`config.mk`:
```
export PLATFORM = asap7
export DESIGN_NAME = prog_bound_flasher_flat
export DESIGN_NICKNAME = d
export VERILOG_FILES = /design/src/rtl/flasher_pkg.sv /design/src/rtl/prog_bound_flasher_if.sv /design/src/rtl/flash_counter.sv /design/src/rtl/prog_bound_flasher.sv /design/src/flat_wrapper.sv
export SDC_FILE = /design/constraint.sdc
export NUM_CORES = 1
export LEC_CHECK = 0
export BUFFER_PORTS_ARGS = -buffer_cell BUFx2_ASAP7_75t_R
export CAP_MARGIN = 5
export CORE_UTILIZATION = 25
export CORNER = TC
export CTS_CLUSTER_DIAMETER = 10
export DETAILED_ROUTE_END_ITERATION = 8
export SLEW_MARGIN = 20
export SYNTH_ARGS = -nofsm -noshare
export SYNTH_HDL_FRONTEND = slang
export SYNTH_SLANG_ARGS = --single-unit
```
`constraint.sdc`:
```
# times in ps, capacitances in fF
create_clock -name clk -period 1240 [get_ports clk]
set_clock_uncertainty 5 [all_clocks]
set_input_delay 248 -clock clk [delete_from_list [all_inputs] [get_ports clk]]
set_output_delay 248 -clock clk [all_outputs]
set_load 5 [all_outputs]
```
`src/rtl/flasher_pkg.sv`:
```
// rtl/flasher_pkg.sv - shared types and default phase table for the bounded flasher
package flasher_pkg;

    // Entry bound is stored wide enough for the largest supported LED count (64).
    localparam int BOUND_W = 7;

    typedef enum logic {
        UP   = 1'b0,
        DOWN = 1'b1
    } dir_e;

    typedef enum logic {
        IDLE = 1'b0,
        RUN  = 1'b1
    } state_e;

    typedef struct packed {
        dir_e               dir;
        logic [BOUND_W-1:0] bound;
        logic               kick;
    } phase_entry_t;

    // Power-up program; bounds above the LED count are clamped to it.
    function automatic phase_entry_t default_entry(input int idx, input int n_leds);
        phase_entry_t e;
        int           b;
        case (idx)
            0:       begin e.dir = UP;   b = 16; e.kick = 1'b0; end
            1:       begin e.dir = DOWN; b = 5;  e.kick = 1'b1; end
            2:       begin e.dir = UP;   b = 11; e.kick = 1'b0; end
            3:       begin e.dir = DOWN; b = 0;  e.kick = 1'b1; end
            4:       begin e.dir = UP;   b = 6;  e.kick = 1'b0; end
            default: begin e.dir = DOWN; b = 0;  e.kick = 1'b0; end
        endcase
        if (b > n_leds) begin
            b = n_leds;
        end
        e.bound = BOUND_W'(b);
        return e;
    endfunction

endpackage

```
`src/rtl/prog_bound_flasher_if.sv`:
```
// rtl/prog_bound_flasher_if.sv - control, config and display bundle of the flasher
interface prog_bound_flasher_if #(
    parameter int N_LEDS   = 16,
    parameter int N_PHASES = 6
);
    localparam int CW = $clog2(N_LEDS + 1);
    localparam int PW = $clog2(N_PHASES);

    logic              flick;
    logic              tick;
    logic              repeat_en;
    logic              cfg_we;
    logic [PW-1:0]     cfg_addr;
    logic              cfg_dir;
    logic [CW-1:0]     cfg_bound;
    logic              cfg_kick;
    logic [N_LEDS-1:0] leds;
    logic              busy;
    logic [PW-1:0]     phase_idx;
    logic              done;
    logic              cfg_err;

    modport master (
        output flick, tick, repeat_en, cfg_we, cfg_addr, cfg_dir, cfg_bound, cfg_kick,
        input  leds, busy, phase_idx, done, cfg_err
    );

    modport slave (
        input  flick, tick, repeat_en, cfg_we, cfg_addr, cfg_dir, cfg_bound, cfg_kick,
        output leds, busy, phase_idx, done, cfg_err
    );

endinterface

```
`src/rtl/flash_counter.sv`:
```
// rtl/flash_counter.sv - saturating up/down LED count with clear and load
module flash_counter #(
    parameter  int N_LEDS = 16,
    localparam int CW     = $clog2(N_LEDS + 1)
) (
    input  logic          clk,
    input  logic          rst_n,
    input  logic          i_clr,
    input  logic          i_load,
    input  logic [CW-1:0] i_load_val,
    input  logic          i_up,
    input  logic          i_dn,
    output logic [CW-1:0] o_count
);
    localparam logic [CW-1:0] MAXC = CW'(N_LEDS);

    logic [CW-1:0] r_count;

    // Clear beats load beats step; steps stop at 0 and N_LEDS instead of wrapping.
    always_ff @(posedge clk or negedge rst_n) begin
        if (!rst_n) begin
            r_count <= '0;
        end else if (i_clr) begin
            r_count <= '0;
        end else if (i_load) begin
            r_count <= (i_load_val > MAXC) ? MAXC : i_load_val;
        end else if (i_up && (r_count != MAXC)) begin
            r_count <= r_count + 1'b1;
        end else if (i_dn && (r_count != '0)) begin
            r_count <= r_count - 1'b1;
        end
    end

    assign o_count = r_count;

endmodule

```
`src/rtl/prog_bound_flasher.sv`:
```
// rtl/prog_bound_flasher.sv - phase-table driven thermometer LED flasher
module prog_bound_flasher
    import flasher_pkg::*;
#(
    parameter int N_LEDS   = 16,
    parameter int N_PHASES = 6
) (
    input  logic                  clk,
    input  logic                  rst_n,
    prog_bound_flasher_if.slave   bus
);
    localparam int CW = $clog2(N_LEDS + 1);
    localparam int PW = $clog2(N_PHASES);

    localparam logic [CW-1:0] MAXC    = CW'(N_LEDS);
    localparam logic [PW:0]   PH_LIM  = (PW + 1)'(N_PHASES);
    localparam logic [PW-1:0] PH_LAST = PW'(N_PHASES - 1);

    state_e        r_state;
    state_e        w_state_nxt;
    logic [PW-1:0] r_phase;
    logic [PW-1:0] w_phase_nxt;
    logic          r_done;
    logic          w_done_nxt;
    logic          r_cfg_err;
    phase_entry_t  r_table [N_PHASES];

    logic          w_cfg_ok;
    logic [CW-1:0] w_cfg_bound;
    phase_entry_t  w_entry;
    logic [CW-1:0] w_bound;
    logic [CW-1:0] w_prev_bound;
    logic [CW-1:0] w_count;
    logic          w_clr;
    logic          w_load;
    logic          w_up;
    logic          w_dn;
    logic [N_LEDS-1:0] w_leds;

    function automatic logic [CW-1:0] fit_bound(input logic [BOUND_W-1:0] b);
        return (b > BOUND_W'(N_LEDS)) ? MAXC : b[CW-1:0];
    endfunction

    assign w_cfg_ok     = bus.cfg_we && (r_state == IDLE) && ({1'b0, bus.cfg_addr} < PH_LIM);
    assign w_cfg_bound  = (bus.cfg_bound > MAXC) ? MAXC : bus.cfg_bound;
    assign w_entry      = r_table[r_phase];
    assign w_bound      = fit_bound(w_entry.bound);
    assign w_prev_bound = (r_phase == '0) ? MAXC : fit_bound(r_table[r_phase - 1'b1].bound);

    // Phase table: defaults on reset, otherwise written only by accepted config strobes.
    always_ff @(posedge clk or negedge rst_n) begin
        if (!rst_n) begin
            for (int p = 0; p < N_PHASES; p++) begin
                r_table[p] <= default_entry(p, N_LEDS);
            end
        end else if (w_cfg_ok) begin
            r_table[bus.cfg_addr] <= '{dir: dir_e'(bus.cfg_dir), bound: BOUND_W'(w_cfg_bound), kick: bus.cfg_kick};
        end
    end

    // State, phase and the two one-cycle status pulses.
    always_ff @(posedge clk or negedge rst_n) begin
        if (!rst_n) begin
            r_state   <= IDLE;
            r_phase   <= '0;
            r_done    <= 1'b0;
            r_cfg_err <= 1'b0;
        end else begin
            r_state   <= w_state_nxt;
            r_phase   <= w_phase_nxt;
            r_done    <= w_done_nxt;
            r_cfg_err <= bus.cfg_we && !w_cfg_ok;
        end
    end

    // Sequencer: step toward the bound, then kick back, advance, wrap or finish.
    always_comb begin
        w_state_nxt = r_state;
        w_phase_nxt = r_phase;
        w_done_nxt  = 1'b0;
        w_clr       = 1'b0;
        w_load      = 1'b0;
        w_up        = 1'b0;
        w_dn        = 1'b0;
        case (r_state)
            IDLE: begin
                w_clr       = 1'b1;
                w_phase_nxt = '0;
                if (bus.flick) begin
                    w_state_nxt = RUN;
                end
            end
            RUN: begin
                if (bus.tick) begin
                    if ((w_entry.dir == UP) && (w_count < w_bound)) begin
                        w_up = 1'b1;
                    end else if ((w_entry.dir == DOWN) && (w_count > w_bound)) begin
                        w_dn = 1'b1;
                    end else if ((w_entry.dir == DOWN) && w_entry.kick && bus.flick) begin
                        w_load = 1'b1;
                    end else if (r_phase != PH_LAST) begin
                        w_phase_nxt = r_phase + 1'b1;
                    end else if (bus.repeat_en && bus.flick) begin
                        w_phase_nxt = '0;
                    end else begin
                        w_state_nxt = IDLE;
                        w_phase_nxt = '0;
                        w_clr       = 1'b1;
                        w_done_nxt  = 1'b1;
                    end
                end
            end
            default: begin
                w_state_nxt = IDLE;
            end
        endcase
    end

    flash_counter #(
        .N_LEDS (N_LEDS)
    ) u_counter (
        .clk        (clk),
        .rst_n      (rst_n),
        .i_clr      (w_clr),
        .i_load     (w_load),
        .i_load_val (w_prev_bound),
        .i_up       (w_up),
        .i_dn       (w_dn),
        .o_count    (w_count)
    );

    // Thermometer decode straight from the count register.
    always_comb begin
        w_leds = '0;
        for (int i = 0; i < N_LEDS; i++) begin
            w_leds[i] = (i < int'(w_count));
        end
    end

    assign bus.leds      = w_leds;
    assign bus.busy      = (r_state == RUN);
    assign bus.phase_idx = r_phase;
    assign bus.done      = r_done;
    assign bus.cfg_err   = r_cfg_err;

endmodule

```
`src/flat_wrapper.sv`:
```
// flat-port wrapper written by rule: the top's interface ports become plain ports
module prog_bound_flasher_flat import flasher_pkg::*;
#(
    parameter int N_LEDS   = 16,
    parameter int N_PHASES = 6
)
  (clk, rst_n, bus_flick, bus_tick, bus_repeat_en, bus_cfg_we, bus_cfg_addr, bus_cfg_dir, bus_cfg_bound, bus_cfg_kick, bus_leds, bus_busy, bus_phase_idx, bus_done, bus_cfg_err);
  prog_bound_flasher_if #(.N_LEDS(N_LEDS), .N_PHASES(N_PHASES)) bus_i ();
  input  logic clk;
  input  logic rst_n;
  input wire logic [$bits(bus_i.flick)-1:0] bus_flick;
  input wire logic [$bits(bus_i.tick)-1:0] bus_tick;
  input wire logic [$bits(bus_i.repeat_en)-1:0] bus_repeat_en;
  input wire logic [$bits(bus_i.cfg_we)-1:0] bus_cfg_we;
  input wire logic [$bits(bus_i.cfg_addr)-1:0] bus_cfg_addr;
  input wire logic [$bits(bus_i.cfg_dir)-1:0] bus_cfg_dir;
  input wire logic [$bits(bus_i.cfg_bound)-1:0] bus_cfg_bound;
  input wire logic [$bits(bus_i.cfg_kick)-1:0] bus_cfg_kick;
  output wire logic [$bits(bus_i.leds)-1:0] bus_leds;
  output wire logic [$bits(bus_i.busy)-1:0] bus_busy;
  output wire logic [$bits(bus_i.phase_idx)-1:0] bus_phase_idx;
  output wire logic [$bits(bus_i.done)-1:0] bus_done;
  output wire logic [$bits(bus_i.cfg_err)-1:0] bus_cfg_err;
  assign bus_i.flick = bus_flick;
  assign bus_i.tick = bus_tick;
  assign bus_i.repeat_en = bus_repeat_en;
  assign bus_i.cfg_we = bus_cfg_we;
  assign bus_i.cfg_addr = bus_cfg_addr;
  assign bus_i.cfg_dir = bus_cfg_dir;
  assign bus_i.cfg_bound = bus_cfg_bound;
  assign bus_i.cfg_kick = bus_cfg_kick;
  assign bus_leds = bus_i.leds;
  assign bus_busy = bus_i.busy;
  assign bus_phase_idx = bus_i.phase_idx;
  assign bus_done = bus_i.done;
  assign bus_cfg_err = bus_i.cfg_err;
  prog_bound_flasher #(.N_LEDS(N_LEDS), .N_PHASES(N_PHASES)) u_core (.clk(clk), .rst_n(rst_n), .bus(bus_i));
endmodule
```
==> results of run 1 <==
-- tightest hold or removal path, cell delays in order (launching register included) --
cell and delay (ps):
DFFASRHQNx1 62, NAND2x1 11, OA21x2 16
-- kinds of logic after synthesis --
family / count (synthesis) / share of synthesized area
other cells: 1 / 0.000826
simple gates: 136 / 0.236
flops: 53 / 0.379
xor+xnor: 7 / 0.0212
buf+inv: 67 / 0.0762
compound gates: 138 / 0.287
-- worst max-delay path by stage --
| stage | to | from | slack, ps |
|---|---|---|---|
| finish | u_core.u_counter.o_count[4]$_DFFE_PN0P_ | u_core.bus.phase_idx[0]$_DFFE_PN0P_ | 621 |
| global route | u_core.u_counter.o_count[4]$_DFFE_PN0P_ | u_core.bus.phase_idx[0]$_DFFE_PN0P_ | 600 |
| CTS | u_core.u_counter.o_count[4]$_DFFE_PN0P_ | u_core.bus.phase_idx[0]$_DFFE_PN0P_ | 624 |
| detailed placement | u_core.u_counter.o_count[4]$_DFFE_PN0P_ | u_core.bus.phase_idx[0]$_DFFE_PN0P_ | 624 |
| global placement | u_core.u_counter.o_count[4]$_DFFE_PN0P_ | u_core.bus.phase_idx[0]$_DFFE_PN0P_ | 639 |
| floorplan | u_core.u_counter.o_count[4]$_DFFE_PN0P_ | bus_tick | 750 |
-- placed cells by master, fill, tap and decap left out, types with 11 or more instances in the layout --
| master | count |
|---|---|
| DFFASRHQNx1 | 53 |
| TIEHIx1 | 53 |
| NAND2x1 | 52 |
| AO21x1 | 42 |
| INVx1 | 41 |
| BUFx2 | 37 |
| OA21x2 | 36 |
| NOR2x1 | 33 |
| OA211x2 | 20 |
| AND2x2 | 19 |
| OAI21x1 | 11 |
-- cell type report --
type / instances / area [sq um]
multi-input combinational: 281 / 28.8
clock inverter: 3 / 0.510
fill: 952 / 148
clock buffer: 5 / 0.510
tap: 106 / 3.09
sequential: 53 / 20.1
tie: 53 / 2.32
timing repair buffer: 39 / 2.87
inverter: 42 / 1.87
-- per-stage QoR --
step | hold WS (ps) | cells | cell area [sq um] | utilization
2_1_floorplan | 62.7 | 454 | 55.3 | -
3_3_place_gp | 65.8 | 574 | 59.0 | 0.284
3_5_place_dp | 65.7 | 574 | 59.0 | 0.284
4_1_cts | 64.2 | 582 | 60.1 | 0.289
5_1_grt | 66.2 | 582 | 60.1 | 0.289
6_report | 64.4 | 582 | 60.1 | 0.289
-- layer usage --
| layer | vias up | GRT usage | wire [microns] |
|---|---|---|---|
| M1 | 1465 | - | - |
| M2 | 2178 | 0.126 | 482 |
| M3 | 182 | 0.0953 | 532 |
| M4 | 23 | 0.0159 | 89 |
| M5 | 2 | 0.0102 | 22 |
| M6 | 0 | 0 | 0 |
| M7 | - | 0 | 0 |
-- state kept, by name, summed over array words and instances (netlist names) --
signal,count
u_core.bus.cfg_err,1
u_core.bus.busy,1
u_core.r_table,42
u_core.bus.done,1
u_core.bus.phase_idx,3
u_core.u_counter.o_count,5
-- power by group through the flow --
stage	combinational, mW	sequential, mW	clock, mW
5_1_grt	0.237	0.0973	0.0289
3_3_place_gp	0.224	0.0972	0
6_report	0.226	0.0958	0.0268
3_5_place_dp	0.226	0.0975	0
2_1_floorplan	0.215	0.0861	0
4_1_cts	0.226	0.0958	0.0277
==> results.cfg, run 1 <==
[pwr]
leakagePower_nw = 42.5
fin_total_pwr_mw = 0.348
p_clk_frac = 0.077
ir_worst_vdd_v = 0.00190
power.density_nw_per_um2 = 5800
power_frac_seq = 0.275
p_int_mw = 0.191
pwr-share-comb = 0.648
p_sw_frac = 0.451
switching_power_mw = 0.157

[critical_path]
rr_endpoint = u_core.u_counter.o_count[4]$_DFFE_PN0P_
critical_path_buf_inv_count = 1
critPathCaptureType = flip-flop
cpLargestDelayFamily = compound AO/OA/AOI/OAI gates
critPathKind = flip-flop to flip-flop
crit_path_start_kind = flip-flop
crit_path_cell_trace = INVx1, AND2x2, AOI221x1, AO33x2, OA211x2, OA21x2, OR3x1, AND3x1, NOR3x2, AO32x2
timing.rr.start = u_core.bus.phase_idx[0]$_DFFE_PN0P_
path_depth = 10
slowest_delay_ps = 131
crit_slowest_cell = DFFASRHQNx1
cp.required_ps = 1284
rrSetupSlack_ps = 621
arrival_ps = 663
r2r_cells = 10
worstPathMaxFanout = 23

[clock_network]
ctsHoldBuffers = 0
cts_tree = done
post-cts-setup-buffers = 0
cts_resized = 0
numCtsBuffers = 5
clk_pin_slew_worst_paths_ps = 33
htree_levels = 2
clock_path_buffers = 2
clk_latency_ps = 62
cts_root_buf = BUFx4
cts_sinks = 53

[die]
core_area_sq_um = 208
std_cell_rows = 53
die_h_microns = 16.6
top_level_ports = 38
chipWidth_microns = 16.6
design.die.area_sq_um = 274
initial_core_util = 0.255

[timing]
fmax_mhz = 1620
drv_slew = 0
rsz0062_at_grt = false
hold_viol = 0
totalNegativeSetupSlack_ps = 0
worst_slew_pin_slew_ps = 181
fin_crit_ps = 619
setup_viol = 0
slew_headroom = 0.433
layout_setup_ws_ps = 621
fin_crit_sh = 0.499

[synth]
synth_cells = 402
synth.largest_area_cell = DFFASRHQNx1
synth_flop_cell = DFFASRHQNx1
synth_warnings = 1
ys_seq_area_frac = 0.379
avgSynthCellArea_sq_um = 0.132
synthTopCellsByArea = DFFASRHQNx1, NAND2x1, AO21x1
yosysMostFrequentCell = DFFASRHQNx1
synth_area_sq_um = 53.0
synth.distinct_cells = 37
synth_top_area_share = 0.379
synth_common_cells = DFFASRHQNx1, NAND2x1, AO21x1
synthArstFlopShare = 1.00
ys_seq_elements = 53

[drt]
drtAntennaViolNets = 0
wl_microns = 1130
vias_per_cell = 6.62
drc = 0
wire_per_inst_microns = 1.93
drtIter0Drc = 86
firstDrtPassIters = 4
vias = 3850

[run_status]
outcome = finished, final reports clean

[place]
hpwlAfterDp_microns = 861
routabilityCongestion = 0.568
portBuffers = 37
pre_cts_ws_ps = 624

[grt]
grt_first_pass_wirelength_microns = 1840
grt_pass1_vias = 3534
track_usage = 0.0506
grt_max_degree = 54
grt_overflow = 0

[min_path]
worstHoldPathType = flip-flop to flip-flop
whs_path_depth = 2
min_to = u_core.r_table[38]$_DFFE_PN0P_
hold_start = u_core.r_table[38]$_DFFE_PN0P_

[layout]
layout-drive-gt1-share = 0.305
n_antenna_cell = 0
fin_nets = 491
area_growth_pct = 13.4

[job]
drv_cap = 0
(Power assumes the default switching activity.)
==> run 2, diff against run 1 <==
clock period = 606 ps   (was 1240 ps; I/O delays follow)
==> run 2 against run 1 <==
  * Critical path depth unchanged
  * Utilization up 0.15 points
  * Final cell count up 0.69%
  * Fmax up 15%
  * Largest power group unchanged
  * Worst setup slack worse by 550 ps
  * Via count down 0.99%
  * Sequential power up 100%
==> results.cfg, run 2 (synthesis gave the netlist of run 1 again) <==
[run_status]
outcome = finished, final reports clean

[layout]
top_register = u_core.r_table
largest_register_ffs = 42
fill_cells = 974
multiInputGateArea_sq_um = 28.8
n_antenna_cell = 0
layout-drive-gt1-share = 0.310
design_area_sq_um = 60.4
fin_nets = 495
utilization = 0.291
final_cells = 586
seq_area_sq_um = 20.1
area_growth_pct = 14.0
layout_common_cells = DFFASRHQNx1, TIEHIx1, NAND2x1

[critical_path]
critPathCaptureType = flip-flop
critPathKind = flip-flop to flip-flop
worstPathMaxFanout = 13
crit_path_start_kind = flip-flop
arrival_ps = 580
cp.required_ps = 647

[drt]
firstDrtPassIters = 4
drtAntennaViolNets = 0
drtIter0Drc = 177
drc = 0
wire_per_inst_microns = 1.96
vias = 3812
vias_per_cell = 6.51
wl_microns = 1150

[grt]
m3_usage = 0.0996
grt_util_m2 = 0.124
m4_usage = 0.0166
grt_max_degree = 32
grt-busiest-layer = M2
grt_first_pass_wirelength_microns = 1850
grt_overflow = 0
track_usage = 0.0517
grt_pass1_vias = 3603

[clock_network]
htree_levels = 2
ctsHoldBuffers = 0
cts_root_buf = BUFx4
cts_resized = 0
cts_tree = done
clock_path_buffers = 2
cts_sinks = 53
clk_latency_ps = 62
numCtsBuffers = 5
post-cts-setup-buffers = 0
clk_pin_slew_worst_paths_ps = 30

[die]
std_cell_rows = 53
die_h_microns = 16.6
design.die.area_sq_um = 274
chipWidth_microns = 16.6
core_area_sq_um = 208
initial_core_util = 0.255
top_level_ports = 38

[pwr]
p_sw_frac = 0.441
switching_power_mw = 0.320
ir_worst_vdd_v = 0.00331
leakagePower_nw = 43.2
fin_total_pwr_mw = 0.725
power.density_nw_per_um2 = 12000
p_clk_frac = 0.086
p_int_mw = 0.405
power_frac_seq = 0.270
pwr-share-comb = 0.644

[timing]
layout_setup_ws_ps = 67.2
totalNegativeSetupSlack_ps = 0
hold_viol = 0
slew_headroom = 0.554
holdWs_ps = 64.4
rsz0062_at_grt = false
worst_slew_pin_slew_ps = 143
fin_crit_ps = 539
fin_crit_sh = 0.889
setup_viol = 0
drv_slew = 0
fmax_mhz = 1860

[job]
drv_cap = 0

[place]
portBuffers = 37
dp_cells = 578
hpwlAfterDp_microns = 881
place_area_sq_um = 59.4
pre_cts_ws_ps = 71.2
routabilityCongestion = 0.571

[min_path]
worstHoldPathType = flip-flop to flip-flop
-- run 2: routing by layer --
layer | routed length [microns] | vias up
M1 | - | 1473
M2 | 468 | 2138
M3 | 560 | 178
M4 | 92 | 23
M5 | 26 | 0
M6 | 0 | 0
M7 | 0 | -
-- run 2: final cells by class --
cell class / instances / area share
Tie cell: 53 / 0.0384
Clock inverter: 1 / 0.00169
Sequential cell: 53 / 0.333
Clock buffer: 7 / 0.0147
Multi-Input combinational cell: 281 / 0.477
Tap cell: 106 / 0.0512
Timing Repair Buffer: 43 / 0.0534
Inverter: 42 / 0.0309
-- run 2: final timing paths --
check	start	to	cells past startpoint	slack (ps)
max in group asynchronous	rst_n	u_core.r_table[50]$_DFFE_PN1P_	2	387
min reg2reg	u_core.r_table[27]$_DFFE_PN0P_	u_core.r_table[27]$_DFFE_PN0P_	2	64
max	u_core.bus.phase_idx[2]$_DFFE_PN0P_	u_core.u_counter.o_count[4]$_DFFE_PN0P_	10	67
min in group asynchronous	rst_n	u_core.r_table[17]$_DFFE_PN0P_	1	65
min	u_core.r_table[27]$_DFFE_PN0P_	u_core.r_table[27]$_DFFE_PN0P_	2	64
max reg2reg	u_core.bus.phase_idx[2]$_DFFE_PN0P_	u_core.u_counter.o_count[4]$_DFFE_PN0P_	10	67
-- run 2: worst max-delay path, stage by stage (launching register included) --
cell and delay, ps:
DFFASRHQNx1 105, INVx3 35, AND2x2 38, AOI221x1 69, AO33x2 64, OA211x2 38, OA21x2 36, OA31x2 29
AO221x2 47, NOR3x2 21, AO32x2 35
-- run 2: power by group through the flow --
stage	sequential, mW	combinational (mW)	clock, mW
6_report	0.196	0.467	0.0627
5_1_grt	0.199	0.490	0.0673
4_1_cts	0.196	0.468	0.0640
3_5_place_dp	0.199	0.467	0
3_3_place_gp	0.199	0.463	0
2_1_floorplan	0.176	0.439	0
==> run 3, diff against run 2 <==
--- a/config.mk
+++ b/config.mk
@@ -13,3 +13,2 @@
 export DETAILED_ROUTE_END_ITERATION = 8
-export SLEW_MARGIN = 20
 export SYNTH_ARGS = -nofsm -noshare
==> constraint.sdc (replaced) <==
# times in ps, capacitances in fF
create_clock -name clk -period 606 [get_ports clk]
set_clock_uncertainty 5 [all_clocks]
set_input_delay 60.6 -clock clk [delete_from_list [all_inputs] [get_ports clk]]
set_output_delay 60.6 -clock clk [all_outputs]
set_load 5 [all_outputs]
==> run 3 against run 2 <==
  * Die area unchanged
  * Flip-flop and latch count unchanged
  * Clock-buffer cell count decreased by 1
  * Critical path depth unchanged
  * Worst setup slack about the same
  * Utilization increased by 0.056 points
  * Critical endpoint unchanged
  * Fmax about the same
  * Largest cell class unchanged
==> results.cfg, run 3 (synthesis gave the netlist of run 1 again) <==
[run_status]
outcome = finished, final reports clean

[drt]
vias_per_cell = 6.62
vias = 3881
drtIter0Drc = 135
wl_microns = 1140
wire_per_inst_microns = 1.94
drc = 0
drtAntennaViolNets = 0
firstDrtPassIters = 4

[place]
portBuffers = 37
hpwlAfterDp_microns = 876
routabilityCongestion = 0.566
place_area_sq_um = 59.4

[pwr]
ir_worst_vdd_v = 0.00340
power.density_nw_per_um2 = 11900
leakagePower_nw = 43.1

[layout]
design_area_sq_um = 60.5
multiInputGateArea_sq_um = 28.8
top_register = u_core.r_table
largest_register_ffs = 42
utilization = 0.291
layout-drive-gt1-share = 0.310
area_growth_pct = 14.2
fin_nets = 495
fill_cells = 946
seq_area_sq_um = 20.1
n_antenna_cell = 0
layout_common_cells = DFFASRHQNx1, TIEHIx1, NAND2x1

[job]
drv_cap = 0

[die]
top_level_ports = 38
std_cell_rows = 53
design.die.area_sq_um = 274
initial_core_util = 0.255
core_area_sq_um = 208
die_h_microns = 16.6
chipWidth_microns = 16.6

[critical_path]
r2r_cells = 10
critPathKind = flip-flop to flip-flop
worstPathMaxFanout = 13
rrSetupSlack_ps = 67
arrival_ps = 581
rr_endpoint = u_core.u_counter.o_count[4]$_DFFE_PN0P_
timing.rr.start = u_core.bus.phase_idx[2]$_DFFE_PN0P_
crit_path_start_kind = flip-flop
cp.required_ps = 648
critPathCaptureType = flip-flop

[timing]
drv_slew = 0
hold_viol = 0
worst_slew_pin_slew_ps = 179
fmax_mhz = 1860
setup_viol = 0
totalNegativeSetupSlack_ps = 0
rsz0062_at_grt = false
fin_crit_sh = 0.889
slew_headroom = 0.441
fin_crit_ps = 539

[grt]
m3_usage = 0.0986
grt_max_degree = 54
grt-busiest-layer = M2
grt_util_m2 = 0.124
track_usage = 0.0511
grt_overflow = 0
m4_usage = 0.0129
grt_first_pass_wirelength_microns = 1840
grt_pass1_vias = 3499

[min_path]
whs_path_depth = 3
min_to = u_core.bus.busy$_DFF_PN0_
worstHoldPathType = input port to flip-flop
hold_start = bus_flick

[clock_network]
numCtsBuffers = 5
cts_sinks = 53
post-cts-setup-buffers = 0
cts_root_buf = BUFx4
cts_tree = done
ctsHoldBuffers = 0
cts_resized = 0
htree_levels = 2
clock_path_buffers = 2
clk_latency_ps = 62
clk_pin_slew_worst_paths_ps = 30
run 3: cell count changes in the layout (fill, tap and decap cells not counted):
| cell | delta |
|---|---|
| INVx3 | +1 |
| INVx5 | -1 |
| BUFx8 | -1 |
| CKINVDCx5p33 | +1 |
run 3: critical path: stages, from the launching register on:
cell and delay (ps):
DFFASRHQNx1 105, INVx3 35, AND2x2 38, AOI221x1 69
AO33x2 64, OA211x2 38, OA21x2 36, OR3x1 42
AND3x1 34, NOR3x2 22, AO32x2 35
run 3: how the worst max path moves through the flow:
stage                                              startpoint                                      end  slack, ps  cells after the start
final                     u_core.bus.phase_idx[2]$_DFFE_PN0P_  u_core.u_counter.o_count[4]$_DFFE_PN0P_         67                     10
after global routing      u_core.bus.phase_idx[2]$_DFFE_PN0P_  u_core.u_counter.o_count[4]$_DFFE_PN0P_         48                     10
after floorplan           u_core.bus.phase_idx[0]$_DFFE_PN0P_  u_core.u_counter.o_count[4]$_DFFE_PN0P_        157                     13
after CTS                 u_core.bus.phase_idx[2]$_DFFE_PN0P_  u_core.u_counter.o_count[4]$_DFFE_PN0P_         68                     10
after detailed placement  u_core.bus.phase_idx[2]$_DFFE_PN0P_  u_core.u_counter.o_count[4]$_DFFE_PN0P_         69                     10
after global placement    u_core.bus.phase_idx[2]$_DFFE_PN0P_  u_core.u_counter.o_count[4]$_DFFE_PN0P_         81                     10
run 3: layout make-up:
class	instances	area share
Clock buffer	6	0.0118
Clock inverter	2	0.00651
Inverter	42	0.0308
Multi-Input combinational cell	281	0.476
Sequential cell	53	0.332
Tap cell	106	0.0511
Tie cell	53	0.0383
Timing Repair Buffer	43	0.0533
run 3: per-layer routing:
layer  wire (microns)  up-vias
M7                  0        -
M6                  0        0
M5                 28        0
M4                 93       28
M3                554      206
M2                459     2174
M1                  -     1473
run 3: where the power goes:
part           switching (mW)  internal, mW  total (mW)
clock                  0.0343        0.0239      0.0582
sequential             0.0483         0.147       0.196
combinational           0.238         0.229       0.467
total                   0.320         0.401       0.721
run 3: per-stage QoR:
step	hold slack, ps	power, mW	setup slack, ps	instances
floorplan	28.9	0.615	157	454
global placement	65.6	0.662	80.6	578
detailed placement	66.0	0.667	68.7	578
CTS	13.3	0.724	68.3	586
global route	10.7	0.754	47.7	586
finish	15.3	0.721	67.1	586
